## config.mk

```make
export PLATFORM = asap7
export DESIGN_NAME = serial_add_ctrl
export DESIGN_NICKNAME = d
export VERILOG_FILES = /design/src/rtl/serial_add_ctrl.sv
export SDC_FILE = /design/constraint.sdc
export NUM_CORES = 1
export LEC_CHECK = 0
export CAP_MARGIN = 10
export CORE_MARGIN = 1
export CORE_UTILIZATION = 53
export CORNER = BC
export CTS_BUF_LIST = BUFx8_ASAP7_75t_R
export DETAILED_ROUTE_END_ITERATION = 8
export DONT_BUFFER_PORTS = 1
export PLACE_DENSITY = 0.73
export SKIP_LAST_GASP = 1
export SLEW_MARGIN = 10
export SYNTH_ARGS = -nofsm -noshare
export SYNTH_HDL_FRONTEND = slang
export SYNTH_SLANG_ARGS = --single-unit
export TNS_END_PERCENT = 10
```

## constraint.sdc

```tcl
# times in ps, capacitances in fF
create_clock -name clk -period 140 [get_ports clk]
set_input_delay 14 -clock clk [delete_from_list [all_inputs] [get_ports clk]]
set_output_delay 14 -clock clk [all_outputs]
set_load 1 [all_outputs]
```

## src/rtl/serial_add_ctrl.sv

```systemverilog
// Bit-serial adder sequencer: streams two WIDTH-bit operands LSB first through
// an external single-bit full-adder cell, one bit per clock, and collects the
// sum bits into a result register with a start/busy/done handshake.
module serial_add_ctrl #(
  parameter int WIDTH = 8,
  parameter int CW    = 6
) (
  input  logic             clk,
  input  logic             rst,
  input  logic             start,
  input  logic [WIDTH-1:0] op_a,
  input  logic [WIDTH-1:0] op_b,
  input  logic             cin_init,
  output logic             busy,
  output logic             done,
  output logic [WIDTH-1:0] result,
  output logic             carry_out,
  output logic             fa_a,
  output logic             fa_b,
  output logic             fa_cin,
  input  logic             fa_sum,
  input  logic             fa_cout
);

  typedef enum logic [1:0] {
    IDLE = 2'd0,
    RUN  = 2'd1,
    DONE = 2'd2
  } state_t;

  state_t           state;
  state_t           state_nxt;
  logic [WIDTH-1:0] a_sh;
  logic [WIDTH-1:0] b_sh;
  logic [WIDTH-1:0] sum_msb;
  logic             carry;
  logic [CW-1:0]    cnt;
  logic             last_bit;

  // The bit being processed this cycle is the final one when the counter
  // has reached WIDTH-1.
  assign last_bit = (cnt == CW'(WIDTH - 1));

  // Place the fresh sum bit at the MSB; written this way so WIDTH=1 works.
  always_comb begin
    sum_msb            = '0;
    sum_msb[WIDTH-1]   = fa_sum;
  end

  // Next-state decode plus Moore outputs; the adder cell sees zeros unless RUN.
  always_comb begin
    state_nxt = state;
    busy      = 1'b0;
    done      = 1'b0;
    fa_a      = 1'b0;
    fa_b      = 1'b0;
    fa_cin    = 1'b0;
    case (state)
      IDLE: begin
        if (start) state_nxt = RUN;
      end
      RUN: begin
        busy   = 1'b1;
        fa_a   = a_sh[0];
        fa_b   = b_sh[0];
        fa_cin = carry;
        if (last_bit) state_nxt = DONE;
      end
      DONE: begin
        done      = 1'b1;
        state_nxt = IDLE;
      end
      default: state_nxt = IDLE;
    endcase
  end

  // State register and datapath: capture on accepted start, shift while RUN.
  always_ff @(posedge clk) begin
    if (rst) begin
      state     <= IDLE;
      a_sh      <= '0;
      b_sh      <= '0;
      carry     <= 1'b0;
      cnt       <= '0;
      result    <= '0;
      carry_out <= 1'b0;
    end else begin
      state <= state_nxt;
      case (state)
        IDLE: begin
          if (start) begin
            a_sh  <= op_a;
            b_sh  <= op_b;
            carry <= cin_init;
            cnt   <= '0;
          end
        end
        RUN: begin
          result <= (result >> 1) | sum_msb;
          carry  <= fa_cout;
          a_sh   <= a_sh >> 1;
          b_sh   <= b_sh >> 1;
          cnt    <= cnt + CW'(1);
          if (last_bit) carry_out <= fa_cout;
        end
        default: ;
      endcase
    end
  end

endmodule

```

# Yosys cells after proc, flatten, opt, wreduce, memory -nomap -nowiden
# Index checks and enable logic that the tools add are counted.
totals:
  mem_count: 0
  elab_cells: 35
  output_inout_bits: 14
  mem_bits_ro: 0
  mem_bits_rw: 0
  latch_bits: 0
  register_bits: 34
  input_bits: 22
classes:
  shift: 0
  mul: 0
  reduce_logical: 5
  div: 0
  n_eq_ne: 5
  n_lt_le_gt_ge: 0
  muxes: 16
  n_addsub: 1
  n_bitwise: 1
op_table:
  columns: ["cell", "count"]
  rows:
  - ["$pmux 8 s2", 2]
  - ["$mux 8", 2]
  - ["$pmux 6 s2", 1]
  - ["$or 7x8->8", 1]
  - ["$add 6x1->6 const B", 1]
  - ["$eq 6x3->1 const B", 1]
  - ["$mux 1", 6]
  - ["$mux 6", 1]
  - ["$reduce_and 2->1", 3]
  - ["$mux 2", 2]
  - ["$ne 2x2->1 const B", 2]
  - ["$pmux 2 s2", 1]
  - ["$eq 2x1->1 const B", 1]
  - ["$eq 2x2->1 const B", 1]
  - ["$logic_not 2->1", 1]
  - ["$pmux 1 s2", 1]
  - ["$reduce_bool 2->1", 1]

# Depth between registers and ports, before layout
# Gate-level depths: netlist (run 1).
logic_depth:
  depth_word: 3
  ltp_mapped: 5
  mapped_depth_nobuf: 5

# Least setup slack after synthesis (run 1)
# No wires, ideal clock.
synth_timing:
  path_type: "reg-to-reg"
  startpoint: "reg state[0]"
  endpoint: "reg cnt[2]"
  path_stages_with_launch: 6
  slack_ps: -21.5
  arrival_time_ps: 146.1
  t_required_ps: 124.6
  synth_period_minus_slack_ps: 161.5
  setup_time_ps: 15.4
  path_buffers: 1
  path_cell_list: "DFFHQNx1 > INVx3 > NAND2x2 > BUFx3 > OR4x2 > AOI21x1"
synth_via:
  elab_chain_cells: 3
  elab_cells_between_ends: 6
  cone_classes: "eq/ne: 2; mux: 1; reduce/logical: 3"
synth_rtl:
  columns: ["element", "line", "text"]
  rows:
  - ["start: declaration", "31", "state_t state;"]
  - ["start signal: assignment", "88", "state <= state_nxt;"]
  - ["$eq 2x1->1 or $logic_not 2->1 (tied branches)", "89", "case (state)"]
  - ["$reduce_bool 2->1 (no source line) or $ne 2x2->1 (tied branches)", null, null]
  - ["$reduce_and 2->1 (no source line)", null, null]
  - ["end signal: assignment", "103", "cnt <= cnt + CW'(1);"]
  - ["end: declaration", "37", "logic [CW-1:0] cnt;"]
# Parallel ways exist; a longest one is shown, timed or not.
# A chain may end at the register's enable or synchronous reset.

# Worst setup path in the final report (run 1)
layout_timing:
  startpoint: "reg state[1]"
  endpoint: "reg cnt[1]"
# Same word-level chain as after synthesis.

==> results.cfg, run 1 <==
[run_status]
status = finished with violations
violations = setup timing

[power]
power.leakage_nw = 20.6
powerDensity_mw_per_mm2 = 31400
ir_drop_v = 0.00813
p_total_mw = 0.961

[yosys]
yosysMostFrequentCell = DFFHQNx1
avgSynthCellArea_um2 = 0.122
synthTopCellsByCount = DFFHQNx1 (34), INVx1 (30), OA211x2 (29), AO21x1 (22)
synth_area_um2 = 24.3
synth-seq-cells = 34
synth_ff_type = DFFHQNx1
yosys.area.top_type = DFFHQNx1
synth_cells = 199
synth.top_cell.area_share_pct = 40.7
synth_nets = 221
synth_top_cells_by_area = DFFHQNx1 (41%), OA211x2 (14%), AO21x1 (7.9%)
synth_cell_types = 24
ys_seq_area_share_pct = 40.7
ys_warn_count = 1
synthArstFlopShare_pct = 0

[place]
hpwl_um = 334
port_buffers = 0
gp_congestion = 0.519
detailedPlace.worstSlack_ps = -5.95

[drt]
first_iter_violations = 38
vias = 1843
drc_errors = 0
firstDrtPassIters = 4
vias_per_cell = 6.42
finalWirelength_um = 482
antenna_left = 0
wl_per_cell_um = 1.68

[hold_path]
min_path_cells = 2
hold_end = a_sh[6]
hp-class = in2reg
worstHoldStart = op_a[6]

[floorplan]
die_h_um = 8.78
ios = 36
dieArea_um2 = 77.0
core_um2 = 43.4
fp-row-count = 24
die_w_um = 8.78
initial_utilization_pct = 56.1

[clock_network]
h-tree-depth = 2
cts_sinks = 34
clock_latency_ps = 35
cts_tree = built
cts_buffers = 5
path_clk_slew_ps = 11
cts_root_buffer = BUFx8
clockBufferDepth = 2

[setup_path]
critPathKind = reg2reg
cp_cell_sequence = BUFx6f -> BUFx6f -> OAI21x1 -> BUFx6f -> AO21x1 -> OA211x2
end_kind = flip-flop
worstReg2RegStart = state[1]
rrSetupSlack_ps = -10
crit_buf_inv = 3
crit_top_cell = BUFx6f
path_max_fanout = 9
required_ps = 173
arrival_ps = 183
cp-start-kind = flip-flop
r2r-end = cnt[1]
cp_top_family = compound AO/OA/AOI/OAI gates
r2r_cells = 6
worstSetupStartpoint = state[1]
cpMaxStageDelayCell = DFFHQNx1
max_stage_delay_ps = 42

[sta]
fmax_ghz = 6.67
skew_ps = 1.54
rsz0062_at_grt = true
tightest_slew_ps = 59.0
slew_viol_final = 0
finalCritPeriodShare_pct = 107
whs_ps = 0.696
setup_viol = 29
setup_slack_ps = -10.0
finalCriticalPeriod_ps = 150
hold_viol = 0
max_slew_margin_pct = 81.6

[final_layout]
final_nets = 260
seqCellArea_um2 = 9.93
multi_input_area_um2 = 11.7
syn_to_final_growth_pct = 25.6
fill_cells = 236
antenna_cells = 0
drive_gt1_share_pct = 41.4

[global_route]
grt_pass1_wl_um = 784
grt_util_m3_pct = 15.7
top_usage_layer = M2
grt_usage_pct = 7.88
gr-usage-m4_pct = 3.49
grt.m2_usage_pct = 16.2
grt_pass1_vias = 1793
grt_max_degree = 32
grt-ovfl-total = 0

[run]
maxCapViolCount = 0
## cells by family (layout without fill, tap and decap cells)
family | count (synthesis) | count (layout) | share of synthesized area [%]
buf+inv | 48 | 88 | 11.4
flops | 34 | 34 | 40.7
compound gates | 62 | 62 | 27.0
simple gates | 55 | 55 | 20.9
## state kept, by name, summed over array words and instances, names as in the netlist
name / count
cnt: 6
carry: 1
carry_out: 1
result: 8
state: 2
a_sh: 8
b_sh: 8
## what timing repair did
| item | 4_1_cts | 5_1_grt |
|---|---|---|
| hold endpoints to repair | 6 | 3 |
| gates cloned | 0 | 1 |
| endpoints found under the setup margin | 9 | 30 |
| pin swaps | 1 | 1 |
| hold buffers | 8 | 3 |
| setup buffers | 7 | 1 |
| resized for setup | 1 | 3 |
## per-layer routing
layer  routed length [um]  vias to the layer above  share of wire (%)
M7                      0                        -                  0
M6                      0                        0                  0
M5                     26                        0                5.4
M4                     53                       27                 11
M3                    228                      117                 47
M2                    173                      943                 36
M1                      -                      756                  -
## per-stage QoR
| step | util (%) | cell area (um^2) | cells | TNS [ps] |
|---|---|---|---|---|
| after global placement | 62.8 | 27.2 | 259 | -52.0 |
| after floorplan | - | 24.6 | 199 | -210 |
| after CTS | 69.3 | 30.1 | 282 | -159 |
| after detailed placement | 62.8 | 27.2 | 259 | -77.5 |
| after global routing | 70.4 | 30.6 | 287 | -311 |
| final | 70.4 | 30.6 | 287 | -210 |
## layout make-up
type | count | area share, %
Clock buffer | 8 | 4.58
Inverter | 32 | 4.77
Multi-Input combinational cell | 117 | 38.3
Sequential cell | 34 | 32.5
Tap cell | 48 | 4.58
Timing Repair Buffer | 48 | 15.3
## cell usage in the layout (no fill, tap or decap), drive strengths merged
cell type / netlist / routed
AND2: 3 / 3
AND3: 18 / 18
AND5: 2 / 2
AO21: 22 / 22
AO22: 2 / 2
AOI21: 1 / 1
BUF: 16 / 56
DFFHQN: 34 / 34
INV: 32 / 32
NAND2: 19 / 19
NOR2: 4 / 4
NOR3: 1 / 1
OA21: 4 / 4
OA211: 29 / 29
OAI21: 4 / 4
OR3: 5 / 5
OR4: 2 / 2
OR5: 1 / 1
## how the worst max path moves through the flow
stage	to	cells after the start
after CTS	fa_b	4
after detailed placement	carry_out	4
after global routing	cnt[1]	6
after global placement	b_sh[0]	5
after floorplan	carry_out	5
final	cnt[1]	6
## where the power goes
group | total [mW] | internal (mW) | leakage (nW) | switching [mW]
registers | 0.413 | 0.397 | 5.54 | 0.0157
clock network | 0.385 | 0.257 | 1.22 | 0.129
logic | 0.162 | 0.0895 | 13.9 | 0.0729
(Power assumes the default switching activity.)
==> run 2, diff against run 1 <==
--- a/config.mk
+++ b/config.mk
@@ -6,13 +6,13 @@
 export NUM_CORES = 1
 export LEC_CHECK = 0
 export CAP_MARGIN = 10
-export CORE_MARGIN = 1
-export CORE_UTILIZATION = 53
+export CORE_MARGIN = 3
+export CORE_UTILIZATION = 58
 export CORNER = BC
 export CTS_BUF_LIST = BUFx8_ASAP7_75t_R
 export DETAILED_ROUTE_END_ITERATION = 8
 export DONT_BUFFER_PORTS = 1
-export PLACE_DENSITY = 0.73
+export PLACE_DENSITY = 0.79
 export SKIP_LAST_GASP = 1
 export SLEW_MARGIN = 10
 export SYNTH_ARGS = -nofsm -noshare
==> run 2 against run 1 <==
The flow still finishes with violations (setup timing). Sequential power barely moved. Sequential share of layout area increased by 0.50 points. Global-route usage decreased by 3.4 points. Final cell count down 0.70%. Clock power fell by 23%. Die area rose by 100%. Maximum frequency rose by 0.17%. Sequential cell count is the same. Via count rose by 6.5%. Hold slack lost 0.57 ps.
==> results.cfg, run 2 (synthesis results as in run 1) <==
[setup_path]
cp-start-kind = flip-flop
critPathKind = reg2out
path_max_fanout = 5
r2r-end = b_sh[5]
arrival_ps = 136
worstReg2RegStart = state[0]
end_kind = output port
r2r_cells = 6
worstSetupStartpoint = state[0]
required_ps = 126
rrSetupSlack_ps = -9

[hold_path]
worstHoldStart = op_b[0]
hold_end = b_sh[0]
hp-class = in2reg
min_path_cells = 2

[floorplan]
ios = 36
die_h_um = 12.5
fp-row-count = 23
core_um2 = 39.9
initial_utilization_pct = 61.0
dieArea_um2 = 156
die_w_um = 12.5

[final_layout]
design_area_um2 = 30.1
drive_gt1_share_pct = 41.0
final_common_cell = DFFHQNx1
multi_input_area_um2 = 11.6
final_cell_mix = DFFHQNx1 (33), INVx1 (30), OA211x2 (29)
top_regs = a_sh x8, b_sh x8, result x8
fin_cells = 285
antenna_cells = 0
fill_cells = 198
final_nets = 261
syn_to_final_growth_pct = 23.7
seqCellArea_um2 = 9.93

[clock_network]
cts_buffers = 5
path_clk_slew_ps = 11
h-tree-depth = 2
cts_tree = built
clock_latency_ps = 35
clockBufferDepth = 2
cts_sinks = 34
cts_root_buffer = BUFx8

[place]
dp_cells = 256
gp_congestion = 0.492
port_buffers = 0
hpwl_um = 434
dpl_cell_area_um2 = 27.1

[sta]
whs_ps = 0.128
slew_viol_final = 0
rsz0062_at_grt = true
hold_viol = 0
setup_tns_ps = -213
finalCritPeriodShare_pct = 107
setup_viol = 30
setup_slack_ps = -9.78
finalCriticalPeriod_ps = 150
max_slew_margin_pct = 84.3
fmax_ghz = 6.68
tightest_slew_ps = 50.2
skew_ps = 1.36

[drt]
vias_per_cell = 6.89
first_iter_violations = 69
wl_per_cell_um = 2.00
firstDrtPassIters = 2
finalWirelength_um = 569
drc_errors = 0
vias = 1963
antenna_left = 0

[global_route]
grt_util_m3_pct = 9.14
grt_max_degree = 24
grt_usage_pct = 4.50
gr-usage-m4_pct = 2.73
top_usage_layer = M3
grt.m2_usage_pct = 7.73
grt-ovfl-total = 0
grt_pass1_wl_um = 884
grt_pass1_vias = 1832

[power]
powerDensity_mw_per_mm2 = 29000
p_total_mw = 0.873
power.leakage_nw = 20.0
ir_drop_v = 0.0105

[run_status]
violations = setup timing
status = finished with violations

[run]
maxCapViolCount = 0
## run 2: changes by cell type in the layout (fill, tap and decap cells not counted)
cell    before  now
BUFx8        8    5
BUFx3       25   24
BUFx2       12   14
INVx2        0    2
NOR2x2       1    0
NOR2x1       3    4
## run 2: cell type report
type | instances | share of cell area (%)
multi-input cells | 117 | 38.7
clock buffers | 5 | 2.91
clock inverters | 2 | 0.388
inverters | 32 | 4.84
repair buffers | 49 | 15.7
flip-flops and latches | 34 | 33.0
well taps | 46 | 4.46
## run 2: worst max path at each step
stage	end	slack [ps]	cells past startpoint
final	fa_cin	-10	4
after CTS	fa_a	-10	4
after global placement	cnt[1]	-6	5
after global routing	fa_a	-14	4
after detailed placement	cnt[1]	-7	5
after floorplan	carry_out	-12	5
## run 2: per-stage QoR
| stage | setup WS [ps] | utilization, % |
|---|---|---|
| 6_report | -9.78 | 75.4 |
| 5_1_grt | -13.7 | 75.4 |
| 4_1_cts | -9.59 | 74.1 |
| 3_5_place_dp | -7.35 | 68.0 |
| 3_3_place_gp | -6.01 | 68.0 |
| 2_1_floorplan | -11.8 | - |
## run 2: timing repair
item / 4_1_cts / 5_1_grt
hold buffers: 10 / 4
endpoints found under the setup margin: 10 / 34
pin swaps: 1 / 0
endpoints found under the hold margin: 9 / 4
setup buffers: 6 / 2
resized for setup: 1 / 1
## run 2: metal layers
layer  part of all wire [%]  wire, um
M2                       30       168
M4                       13        75
M5                      7.7        44
M7                        0         0
M3                       49       281
M6                        0         0
## run 2: report_power, final
group          internal (mW)  switching (mW)  leakage [nW]  total [mW]
clock network          0.166           0.129         0.826       0.295
logic                 0.0907          0.0745          13.7       0.165
registers              0.397          0.0151          5.54       0.412
total                  0.654           0.219          20.0       0.873
## run 2: worst max-delay path, cell delays in order, from the launching register on
cell and delay (ps):
DFFHQNx2 46, INVx3 13, NAND2x2 12, BUFx6f 17, NOR2x1 9
==> run 3, diff against run 2 <==
--- a/config.mk
+++ b/config.mk
@@ -6,13 +6,15 @@
 export NUM_CORES = 1
 export LEC_CHECK = 0
 export CAP_MARGIN = 10
+export CELL_PAD_IN_SITES_DETAIL_PLACEMENT = 1
+export CELL_PAD_IN_SITES_GLOBAL_PLACEMENT = 1
 export CORE_MARGIN = 3
-export CORE_UTILIZATION = 58
+export CORE_UTILIZATION = 45
 export CORNER = BC
 export CTS_BUF_LIST = BUFx8_ASAP7_75t_R
 export DETAILED_ROUTE_END_ITERATION = 8
 export DONT_BUFFER_PORTS = 1
-export PLACE_DENSITY = 0.79
+export PLACE_DENSITY_LB_ADDON = 0.1
 export SKIP_LAST_GASP = 1
 export SLEW_MARGIN = 10
 export SYNTH_ARGS = -nofsm -noshare
==> run 3 against run 2 <==
Highest routed layer unchanged. Design area is 0.87% higher. Setup slack lost 2.9 ps. Global-route usage fell by 0.24 points. Via count down 2.6%. Clock skew increased by 0.83 ps. Die area is 15% higher. Critical path depth rose by 2. Routed wire length rose by 7.7%. The run still ends with setup timing unresolved. Largest cell class unchanged. Sequential share of layout area decreased by 0.29 points. Count of clock-buffer cells in the layout is the same.
==> results.cfg, run 3 (synthesis results as in run 1) <==
[final_layout]
final_cell_mix = DFFHQNx1 (33), INVx1 (30), OA211x2 (29)
final_nets = 265
design_area_um2 = 30.4
final_common_cell = DFFHQNx1
seqCellArea_um2 = 9.93
antenna_cells = 0
multi_input_area_um2 = 11.6
syn_to_final_growth_pct = 24.7
fill_cells = 383
final_util_pct = 59.3
top_regs = a_sh x8, b_sh x8, result x8
drive_gt1_share_pct = 42.2

[hold_path]
min_path_cells = 2
worstHoldStart = fa_sum
hp-class = in2reg

[global_route]
grt_usage_pct = 4.26
grt_pass1_wl_um = 985
grt_max_degree = 32
grt_pass1_vias = 1953
grt-ovfl-total = 0

[floorplan]
core_um2 = 51.2
fp-row-count = 26
dieArea_um2 = 178
ios = 36
die_w_um = 13.4
die_h_um = 13.4
initial_utilization_pct = 47.5

[sta]
fmax_ghz = 6.55
finalCriticalPeriod_ps = 153
skew_ps = 2.19
setup_viol = 29
slew_viol_final = 0
tightest_slew_ps = 52.8
setup_slack_ps = -12.6
hold_viol = 0
rsz0062_at_grt = true
max_slew_margin_pct = 83.5
finalCritPeriodShare_pct = 109

[power]
powerDensity_mw_per_mm2 = 29800
power.leakage_nw = 19.7
ir_drop_v = 0.00714

[setup_path]
cp-start-kind = flip-flop
required_ps = 169
arrival_ps = 182
rrSetupSlack_ps = -13
path_max_fanout = 19
critPathKind = reg2reg
worstReg2RegStart = state[1]
worstSetupStartpoint = state[1]
end_kind = flip-flop
r2r_cells = 6

[clock_network]
cts_tree = built
h-tree-depth = 2
cts_buffers = 5
clockBufferDepth = 2
path_clk_slew_ps = 14
clock_latency_ps = 37
cts_sinks = 34
cts_root_buffer = BUFx8

[run]
maxCapViolCount = 0

[place]
gp_congestion = 0.517
detailedPlace.worstSlack_ps = -10.0
port_buffers = 0
dpl_cell_area_um2 = 27.0
hpwl_um = 446

[drt]
finalWirelength_um = 613
antenna_left = 0
vias = 1912
firstDrtPassIters = 3
drc_errors = 0
first_iter_violations = 39
vias_per_cell = 6.46
wl_per_cell_um = 2.07

[run_status]
violations = setup timing
status = finished with violations
-- run 3: changes by cell type in the layout (fill, tap and decap cells not counted), sizes merged --
cell,previous run,this run
BUF,54,58
INV,34,35
-- run 3: report_power, final --
part | switching [mW] | total, mW | internal, mW
clock network | 0.155 | 0.329 | 0.174
registers | 0.0153 | 0.412 | 0.397
logic | 0.0741 | 0.163 | 0.0886
-- run 3: path summary, 6_finish.rpt --
kind | end
max | a_sh[7]
min | result[7]
max reg2reg | a_sh[7]
min reg2reg | carry_out
-- run 3: timing repair --
| action | CTS | global route |
|---|---|---|
| pin swaps | 1 | 0 |
| gates resized for setup | 1 | 2 |
| endpoints found under the hold margin | 21 | 0 |
| setup endpoints to repair | 8 | 35 |
| hold buffers | 23 | 0 |
| setup buffers | 5 | 0 |
-- run 3: cell type report --
cell class | instances | area share [%]
well taps | 52 | 5.00
flip-flops and latches | 34 | 32.7
repair buffers | 53 | 15.4
inverters | 32 | 4.80
multi-input cells | 117 | 38.4
clock inverters | 3 | 0.817
clock buffers | 5 | 2.88
-- run 3: through the flow --
stage	setup TNS (ps)	total power [mW]	hold slack [ps]	std cells
final	-261	0.903	1.98	296
after global routing	-367	0.925	1.86	296
after CTS	-211	0.905	1.44	296
after detailed placement	-61.4	0.564	9.97	260
after global placement	-25.6	0.561	9.77	260
after floorplan	-210	0.545	8.73	199
-- run 3: critical path, stage by stage (launching register included) --
cell and delay, ps:
DFFHQNx1 39, BUFx3 18, BUFx3 16, OAI21x1 10, BUFx6f 21, AO22x1 21, AND2x2 14
-- run 3: routing by layer --
| metal | wire length [um] | track usage, % | vias to the layer above |
|---|---|---|---|
| M1 | - | - | 766 |
| M2 | 219 | 8.00 | 1026 |
| M3 | 277 | 8.24 | 97 |
| M4 | 69 | 2.39 | 23 |
| M5 | 46 | 2.21 | 0 |
| M6 | 0 | 0 | 0 |
| M7 | 0 | 0 | - |
